## config.mk

```make
export PLATFORM = ihp-sg13g2
export DESIGN_NAME = quad2pos
export DESIGN_NICKNAME = d
export VERILOG_FILES = /design/src/rtl/quad2pos.sv
export SDC_FILE = /design/constraint.sdc
export NUM_CORES = 1
export LEC_CHECK = 0
export BUFFER_PORTS_ARGS = -buffer_cell sg13g2_buf_1
export CORE_MARGIN = 17
export CORE_UTILIZATION = 53
export CTS_BUF_LIST = sg13g2_buf_4
export DETAILED_ROUTE_END_ITERATION = 10
export GPL_TIMING_DRIVEN = 0
export HOLD_SLACK_MARGIN = 0.06
export PLACE_DENSITY = 0.79
export SYNTH_ARGS = -nofsm -noshare
export SYNTH_HDL_FRONTEND = slang
export SYNTH_SLANG_ARGS = --single-unit
```

## constraint.sdc

```tcl
create_clock -name CLK -period 1.45 [get_ports CLK]
set_clock_uncertainty 0.05 [all_clocks]
set_input_delay 0 -clock CLK [delete_from_list [all_inputs] [get_ports CLK]]
set_output_delay 0 -clock CLK [all_outputs]
set_load 0.02 [all_outputs]
```

## src/rtl/quad2pos.sv

```systemverilog
// quad2pos: quadrature decoder with input synchronizer, per-bit glitch filter,
// Gray-step decode and a clamped or wrapping position register.
module quad2pos #(
  parameter int SYNC_STAGES = 2,
  parameter int FILTER_LEN  = 4,
  parameter int POS_WIDTH   = 8,
  parameter int POS_MIN     = 0,
  parameter int POS_MAX     = 255,
  parameter int POS_RESET   = 128,
  parameter bit CLAMP       = 1
) (
  input  logic                 CLK,
  input  logic                 reset,
  input  logic [1:0]           quad,
  input  logic                 clear,
  output logic [POS_WIDTH-1:0] pos,
  output logic                 step_left,
  output logic                 step_right,
  output logic                 dir,
  output logic                 err
);
  localparam int CW = $clog2(FILTER_LEN + 1);
  localparam int PW = POS_WIDTH + 1;
  localparam logic [PW-1:0] PMIN = PW'(POS_MIN);
  localparam logic [PW-1:0] PMAX = PW'(POS_MAX);
  localparam logic [CW-1:0] FLAST = CW'(FILTER_LEN - 1);
  localparam logic [POS_WIDTH-1:0] PRST = POS_WIDTH'(POS_RESET);

  typedef enum logic {INIT, RUN} state_t;

  state_t                 state_q;
  logic [1:0]             sync_q [SYNC_STAGES];
  logic [SYNC_STAGES-1:0] fill_q;
  logic [1:0]             filt_q, prev_q, s, ip, ic, delta;
  logic [CW-1:0]          cnt_q [2];
  logic [POS_WIDTH-1:0]   pos_q, pos_d;
  logic [PW-1:0]          pw, up, dn;
  logic                   run, right, left, bad, settled, hi, lo;
  logic                   sl_q, sr_q, dir_q, err_q;

  assign s = sync_q[SYNC_STAGES-1];

  always_ff @(posedge CLK or posedge reset)
    if (reset) begin
      for (int i = 0; i < SYNC_STAGES; i++) sync_q[i] <= '0;
      fill_q <= '0;
    end else begin
      sync_q[0] <= quad;
      for (int i = 1; i < SYNC_STAGES; i++) sync_q[i] <= sync_q[i-1];
      fill_q <= {fill_q[SYNC_STAGES-2:0], 1'b1};
    end

  always_ff @(posedge CLK or posedge reset)
    if (reset) begin
      filt_q   <= '0;
      cnt_q[0] <= '0;
      cnt_q[1] <= '0;
    end else begin
      for (int i = 0; i < 2; i++)
        if (s[i] == filt_q[i]) cnt_q[i] <= '0;
        else if (cnt_q[i] == FLAST) begin
          filt_q[i] <= s[i];
          cnt_q[i]  <= '0;
        end else cnt_q[i] <= cnt_q[i] + 1'b1;
    end

  // Gray pair mapped to a 0..3 phase; phase delta 1 = right, 3 = left, 2 = illegal
  always_comb begin
    run     = state_q == RUN;
    ip      = {prev_q[0], prev_q[1] ^ prev_q[0]};
    ic      = {filt_q[0], filt_q[1] ^ filt_q[0]};
    delta   = ic - ip;
    right   = run && delta == 2'd1;
    left    = run && delta == 2'd3;
    bad     = run && delta == 2'd2;
    settled = fill_q[SYNC_STAGES-1] && cnt_q[0] == '0 && cnt_q[1] == '0 && s == filt_q;
    pw      = {1'b0, pos_q};
    up      = pw + 1'b1;
    dn      = pw - 1'b1;
    hi      = up > PMAX;
    lo      = dn[PW-1] || dn < PMIN;
    pos_d   = clear ? PRST
            : right ? (hi ? (CLAMP ? pos_q : PMIN[POS_WIDTH-1:0]) : up[POS_WIDTH-1:0])
            : left  ? (lo ? (CLAMP ? pos_q : PMAX[POS_WIDTH-1:0]) : dn[POS_WIDTH-1:0])
            : pos_q;
  end

  // INIT leaves only once the sync chain is filled and both filters agree with it
  always_ff @(posedge CLK or posedge reset)
    if (reset) begin
      state_q <= INIT;
      prev_q  <= '0;
      pos_q   <= PRST;
      sl_q    <= 1'b0;
      sr_q    <= 1'b0;
      err_q   <= 1'b0;
      dir_q   <= 1'b0;
    end else begin
      pos_q <= pos_d;
      sr_q  <= right;
      sl_q  <= left;
      err_q <= bad;
      if (right || left) dir_q <= right;
      if (run || settled) begin
        prev_q  <= filt_q;
        state_q <= RUN;
      end
    end

  assign pos        = pos_q;
  assign step_left  = sl_q;
  assign step_right = sr_q;
  assign dir        = dir_q;
  assign err        = err_q;
endmodule
```

==> results of run 1 <==
critical path: stages, from the launching register on:
cell      delay, ps
dfrbpq_2        210
xor2_1          120
buf_4           110
nor3_2          130
buf_8           120
or4_1            90
buf_4           110
nand4_1         150
mux2_1          160
cells in the mapped netlist (all sizes together) (2+ instances only):
cell | count | area, um^2
and2 | 2 | 18.1
buf | 3 | 36.3
nor2 | 18 | 131
nand4 | 4 | 43.5
dfrbpq | 29 | 1420
a221oi | 2 | 29.0
nor2b | 6 | 54.4
or4 | 2 | 29.0
xnor2 | 9 | 131
mux2 | 13 | 247
nor3 | 8 | 79.8
nand2 | 8 | 58.1
xor2 | 2 | 29.0
nand3 | 5 | 45.4
a21oi | 2 | 18.1
nor4 | 3 | 32.7
nand2b | 3 | 27.2
inv | 7 | 38.1
and3 | 2 | 25.4
o21ai | 2 | 18.1
path summary, 6_finish.rpt:
path	start	slack [ps]	endpoint	depth (start not counted)
setup / recovery	filt_q[0]	70	pos[4]	8
hold / removal	reset	130	prev_q[1]	3
setup reg to reg	filt_q[0]	70	pos[4]	8
hold reg to reg	sync_q[3]	150	s[1]	0
max in group asynchronous	reset	910	fill_q[0]	4
min in group CLK	sync_q[3]	150	s[1]	0
per-layer routing:
| layer | global-route usage, % | part of all wire [%] | wire (um) |
|---|---|---|---|
| Metal5 | 0 | 0 | 0 |
| Metal2 | 15.3 | 57 | 2180 |
| Metal4 | 0.272 | 2.4 | 91 |
| Metal3 | 8.08 | 41 | 1580 |
state kept, by name (all words and copies together) (netlist names):
signal      cells
cnt_q           6
dir             1
err             1
fill_q          2
filt_q          2
pos             8
prev_q          2
run             1
s               2
step_left       1
step_right      1
sync_q          2
through the flow:
step	util [%]	TNS (ps)	hold slack [ps]	setup WS, ps
after global routing	67.5	0	150	2.87
after floorplan	-	0	-17.8	85.4
after global placement	60.4	-365	33.6	-96.4
final	67.5	0	133	69.2
after CTS	66.7	0	142	15.1
after detailed placement	61.7	-567	36.0	-141
area by class of cell:
cell class                      count  share of cell area (%)
Timing Repair Buffer               32                    9.44
Inverter                            7                    1.27
Multi-Input combinational cell     95                    35.5
Buffer                              3                    1.21
Tie cell                            1                   0.242
Sequential cell                    29                    47.5
Clock buffer                        9                    4.36
Clock inverter                      3                   0.544
logic make-up (layout without fill, tap and decap cells):
| family | Yosys count | in the layout | share of synthesized area, % |
|---|---|---|---|
| mux | 13 | 13 | 9.62 |
| xor+xnor | 11 | 11 | 6.22 |
| simple gates | 63 | 63 | 22.1 |
| buf+inv | 10 | 54 | 2.90 |
| other cells | 1 | 1 | 0.283 |
| compound gates | 8 | 8 | 3.46 |
| flops | 29 | 29 | 55.4 |
timing repair:
action / CTS / global route
hold buffers: 3 / 0
gates resized for setup: 4 / 3
setup buffers: 1 / 4
pin swaps: 1 / 4
endpoints found under the hold margin: 7 / 0
setup endpoints to repair: 6 / 6
report_power, final:
part	switching [W]	total (W)	internal (W)
Sequential	0.000141	0.00154	0.00140
Clock	0.000186	0.000419	0.000232
Combinational	0.000626	0.00135	0.000727
Total	0.000954	0.00332	0.00236
==> impl_metrics.yaml, run 1 <==
synthesis:
  yosysUniqueCellTypes: 28
  syn_area_um2: 2570
  ys_seq_area_share_pct: 55.4
  synth_fp_nets: 140
  yosysWarnings: 1
  synth_seq_cells: 29
  synth_cells: 135
  synth_ff_type: "dfrbpq_1"
  synth.avg_cell_area_um2: 19.0
critical_path:
  worstSetupStartpointType: "flip-flop"
  cp.required_ps: 1500
  critPathKind: "reg2reg"
  endpoint_kind: "flip-flop"
  timing.critical_path.arrival_ps: 1430
  path_max_fanout: 8
final_layout:
  syn2layout_area_growth_pct: 16.9
  final_common_cell: "buf_1"
  antenna-diode-count: 0
  final_area_um2: 3000
  multi_input_area_um2: 1060
  final_cells: 179
  final_cell_mix: "buf_1 (28), dfrbpq_1 (27), nor2_1 (18)"
  final_nets: 183
  seqCellArea_um2: 1420
  n_fill_cell: 209
  drive_above_1_share_pct: 12.8
pwr:
  leakagePower_nw: 107
  power.density_nw_per_um2: 1110
  peakVddDrop_mv: 9.91
  p_total_w: 0.00332
clocking:
  cts_tree: "built"
  clock_sinks: 29
  cts_buffers: 9
  cts_max_path_buffers: 2
  cts-root-buf: "buf_4"
  clk_pin_slew_ps: 40
  h-tree-depth: 3
  clock_latency_ps: 210
global_route:
  grt_use_total_pct: 5.66
  grt_pass1_wl_mm: 6.52
  grt_pass1_vias: 1088
  grt_max_degree: 9
  antenna_found_initial: 0
  overflow: 0
timing:
  fmax_mhz: 724
  hold_violations: 0
  period_share_pct: 95.2
  relSlewSlack_pct: 90.6
  drv_fanout: 0
  fin_crit_ps: 1380
  worst_pin_slew_ps: 236
  setup_violations: 0
  rsz0062_at_grt: "no"
  maxSlewViolCount: 0
floorplan:
  fp.dieW_um: 104
  die-area_um2: 10700
  rows: 17
  core_um2: 4440
  ios: 17
  nWellTaps: 0
  initial_core_util_pct: 57.8
  die_y_um: 104
drt:
  drc_errors: 0
  drt_iter0_drc: 27
  drtPass1Iterations: 4
  drt_wl_total_mm: 3.85
  vias_per_cell: 5.82
  drtAntennaViolNets: 0
  wire_per_inst_um: 21.5
  vias: 1042
hold_path:
  min_path_type: "in2async"
placement:
  place_inst: 159
  place_area_um2: 2740
  dp_hpwl_mm: 2.87
  io_buffers: 16
  place.gp.congestion: 0.454
status:
  status: "completed"
run:
  drv_cap: 0
(Power assumes the default switching activity.)
==> inputs of run 2 (changes only) <==
--- a/config.mk
+++ b/config.mk
@@ -7,12 +7,11 @@
 export LEC_CHECK = 0
 export BUFFER_PORTS_ARGS = -buffer_cell sg13g2_buf_1
 export CORE_MARGIN = 17
-export CORE_UTILIZATION = 53
-export CTS_BUF_LIST = sg13g2_buf_4
+export CORE_UTILIZATION = 51
 export DETAILED_ROUTE_END_ITERATION = 10
 export GPL_TIMING_DRIVEN = 0
 export HOLD_SLACK_MARGIN = 0.06
-export PLACE_DENSITY = 0.79
+export PLACE_DENSITY = 0.76
 export SYNTH_ARGS = -nofsm -noshare
 export SYNTH_HDL_FRONTEND = slang
 export SYNTH_SLANG_ARGS = --single-unit
==> run 2 against run 1 <==
Effect of this change:
- first-iteration DRC count rose to 2.8 times the previous value
- largest cell class unchanged
- die area up 2.6%
- combinational power about the same
- fmax rose by 3.7%
- highest routed layer unchanged
- largest power group unchanged
- wire length fell by 8.6%
==> impl_metrics.yaml, run 2 (same netlist as run 1, synthesis figures left out) <==
timing:
  fin_tns_setup_ps: 0
  setup_violations: 0
  hold_violations: 0
  relSlewSlack_pct: 90.0
  maxSlewViolCount: 0
  worst_hold_slack_ps: 145
  drv_fanout: 0
  period_share_pct: 91.8
  rsz0062_at_grt: "no"
  worst_pin_slew_ps: 250
  fin_crit_ps: 1330
  fmax_mhz: 751
critical_path:
  timing.critical_path.arrival_ps: 1380
  path_max_fanout: 8
  endpoint_kind: "flip-flop"
  critPathKind: "reg2reg"
  r2r_slack_ps: 120
  rr_endpoint: "pos[4]"
  r2r_start: "filt_q[0]"
  worstSetupStartpointType: "flip-flop"
  cp.required_ps: 1500
  reg2reg_depth: 8
final_layout:
  final_common_cell: "dfrbpq_1"
  antenna-diode-count: 0
  drive_above_1_share_pct: 13.1
  syn2layout_area_growth_pct: 17.0
  final_nets: 180
  largest_reg_flops: 8
  final_cell_mix: "dfrbpq_1 (28), buf_1 (23), nor2_1 (18)"
  n_fill_cell: 238
pwr:
  comb_power_share_pct: 40.5
  switching_share_pct: 27.6
  seqPwrFrac_pct: 46.9
  power_switching_w: 0.000905
  intPower_w: 0.00238
  peakVddDrop_mv: 6.55
  power.density_nw_per_um2: 1090
  pwr-share-clk_pct: 12.5
  leakagePower_nw: 131
clocking:
  cts_tree: "built"
  cts_buffers: 9
  h-tree-depth: 3
  clock_latency_ps: 210
  clk_pin_slew_ps: 40
  clock_sinks: 29
  cts-root-buf: "buf_4"
  cts_max_path_buffers: 2
floorplan:
  ios: 17
  initial_core_util_pct: 53.4
  die_y_um: 105
  rows: 18
  nWellTaps: 0
  die-area_um2: 11000
  core_um2: 4800
  fp.dieW_um: 105
placement:
  dp_hpwl_mm: 2.66
  io_buffers: 16
  place.gp.congestion: 0.458
hold_path:
  min_from: "sync_q[3]"
  hold_end: "s[1]"
  hold_depth: 0
  min_path_type: "reg2reg"
global_route:
  grt_pass1_vias: 1068
  grt_pass1_wl_mm: 6.34
  antenna_found_initial: 0
  overflow: 0
  grt_use_total_pct: 5.27
  grt_max_degree: 9
drt:
  vias_per_cell: 5.85
  drtPass1Iterations: 4
  drt_wl_total_mm: 3.52
  wire_per_inst_um: 20.0
  drtAntennaViolNets: 0
  drt_iter0_drc: 76
  vias: 1030
  drc_errors: 0
status:
  status: "completed"
run:
  drv_cap: 0
[run 2: cell count changes in the layout (fill, tap and decap cells not counted), sizes merged]
cell,previous run,this run
dlygate4sd3,3,4
buf,41,37
[run 2: stage by stage]
stage               instances  area, um^2  util, %  power (W)  worst slack (ps)
finish                    176        3000     62.5    0.00328               118
global route              176        3000     62.5    0.00349             0.263
CTS                       176        2980     62.1    0.00324              32.5
detailed placement        158        2730     56.9    0.00274             -68.5
global placement          151        2680     55.9    0.00268              -105
floorplan                 135        2570        -    0.00251              85.4
[run 2: critical path: stages (launching register included)]
cell and delay, ps:
dfrbpq_2 210, xor2_1 120, buf_4 120, nor3_2 130, buf_8 120, or4_1 80
buf_4 100, nand4_1 120, mux2_1 160
[run 2: layout make-up]
| class | count | area [um^2] | share of cell area [%] |
|---|---|---|---|
| buffer | 3 | 36.3 | 1.21 |
| clock buffer | 9 | 131 | 4.35 |
| clock inverter | 3 | 16.3 | 0.544 |
| inverter | 7 | 38.1 | 1.27 |
| multi-input combinational | 95 | 1060 | 35.4 |
| sequential | 29 | 1420 | 47.4 |
| tie | 1 | 7.26 | 0.242 |
| timing repair buffer | 29 | 287 | 9.55 |
[run 2: how the worst max path moves through the flow]
stage | to | slack [ps] | startpoint
6_report | pos[4] | 120 | filt_q[0]
5_1_grt | pos[4] | 0.3 | filt_q[0]
4_1_cts | pos[4] | 30 | filt_q[0]
3_5_place_dp | pos[4] | -70 | filt_q[0]
3_3_place_gp | pos[4] | -100 | filt_q[0]
2_1_floorplan | pos[4] | 90 | filt_q[0]
[run 2: layer usage]
layer | up-vias | GRT usage [%] | routed length [um]
Metal4 | 0 | 0.134 | 77
Metal1 | 567 | - | -
Metal2 | 445 | 14.0 | 1930
Metal3 | 18 | 7.78 | 1510
Metal5 | - | 0 | 0
[run 2: what timing repair did]
action | in CTS | in global routing
endpoints found under the hold margin | 8 | 0
hold buffers | 4 | 0
gates resized for setup | 2 | 4
pin swaps | 1 | 2
setup buffers | 2 | 0
endpoints found under the setup margin | 6 | 6
[run 2: power by group through the flow]
| stage | Combinational (W) | Clock [W] | Sequential, W |
|---|---|---|---|
| floorplan | 0.000939 | 0 | 0.00157 |
| global placement | 0.00114 | 0 | 0.00154 |
| detailed placement | 0.00119 | 0 | 0.00155 |
| CTS | 0.00128 | 0.000424 | 0.00154 |
| global route | 0.00146 | 0.000458 | 0.00157 |
| finish | 0.00133 | 0.000412 | 0.00154 |
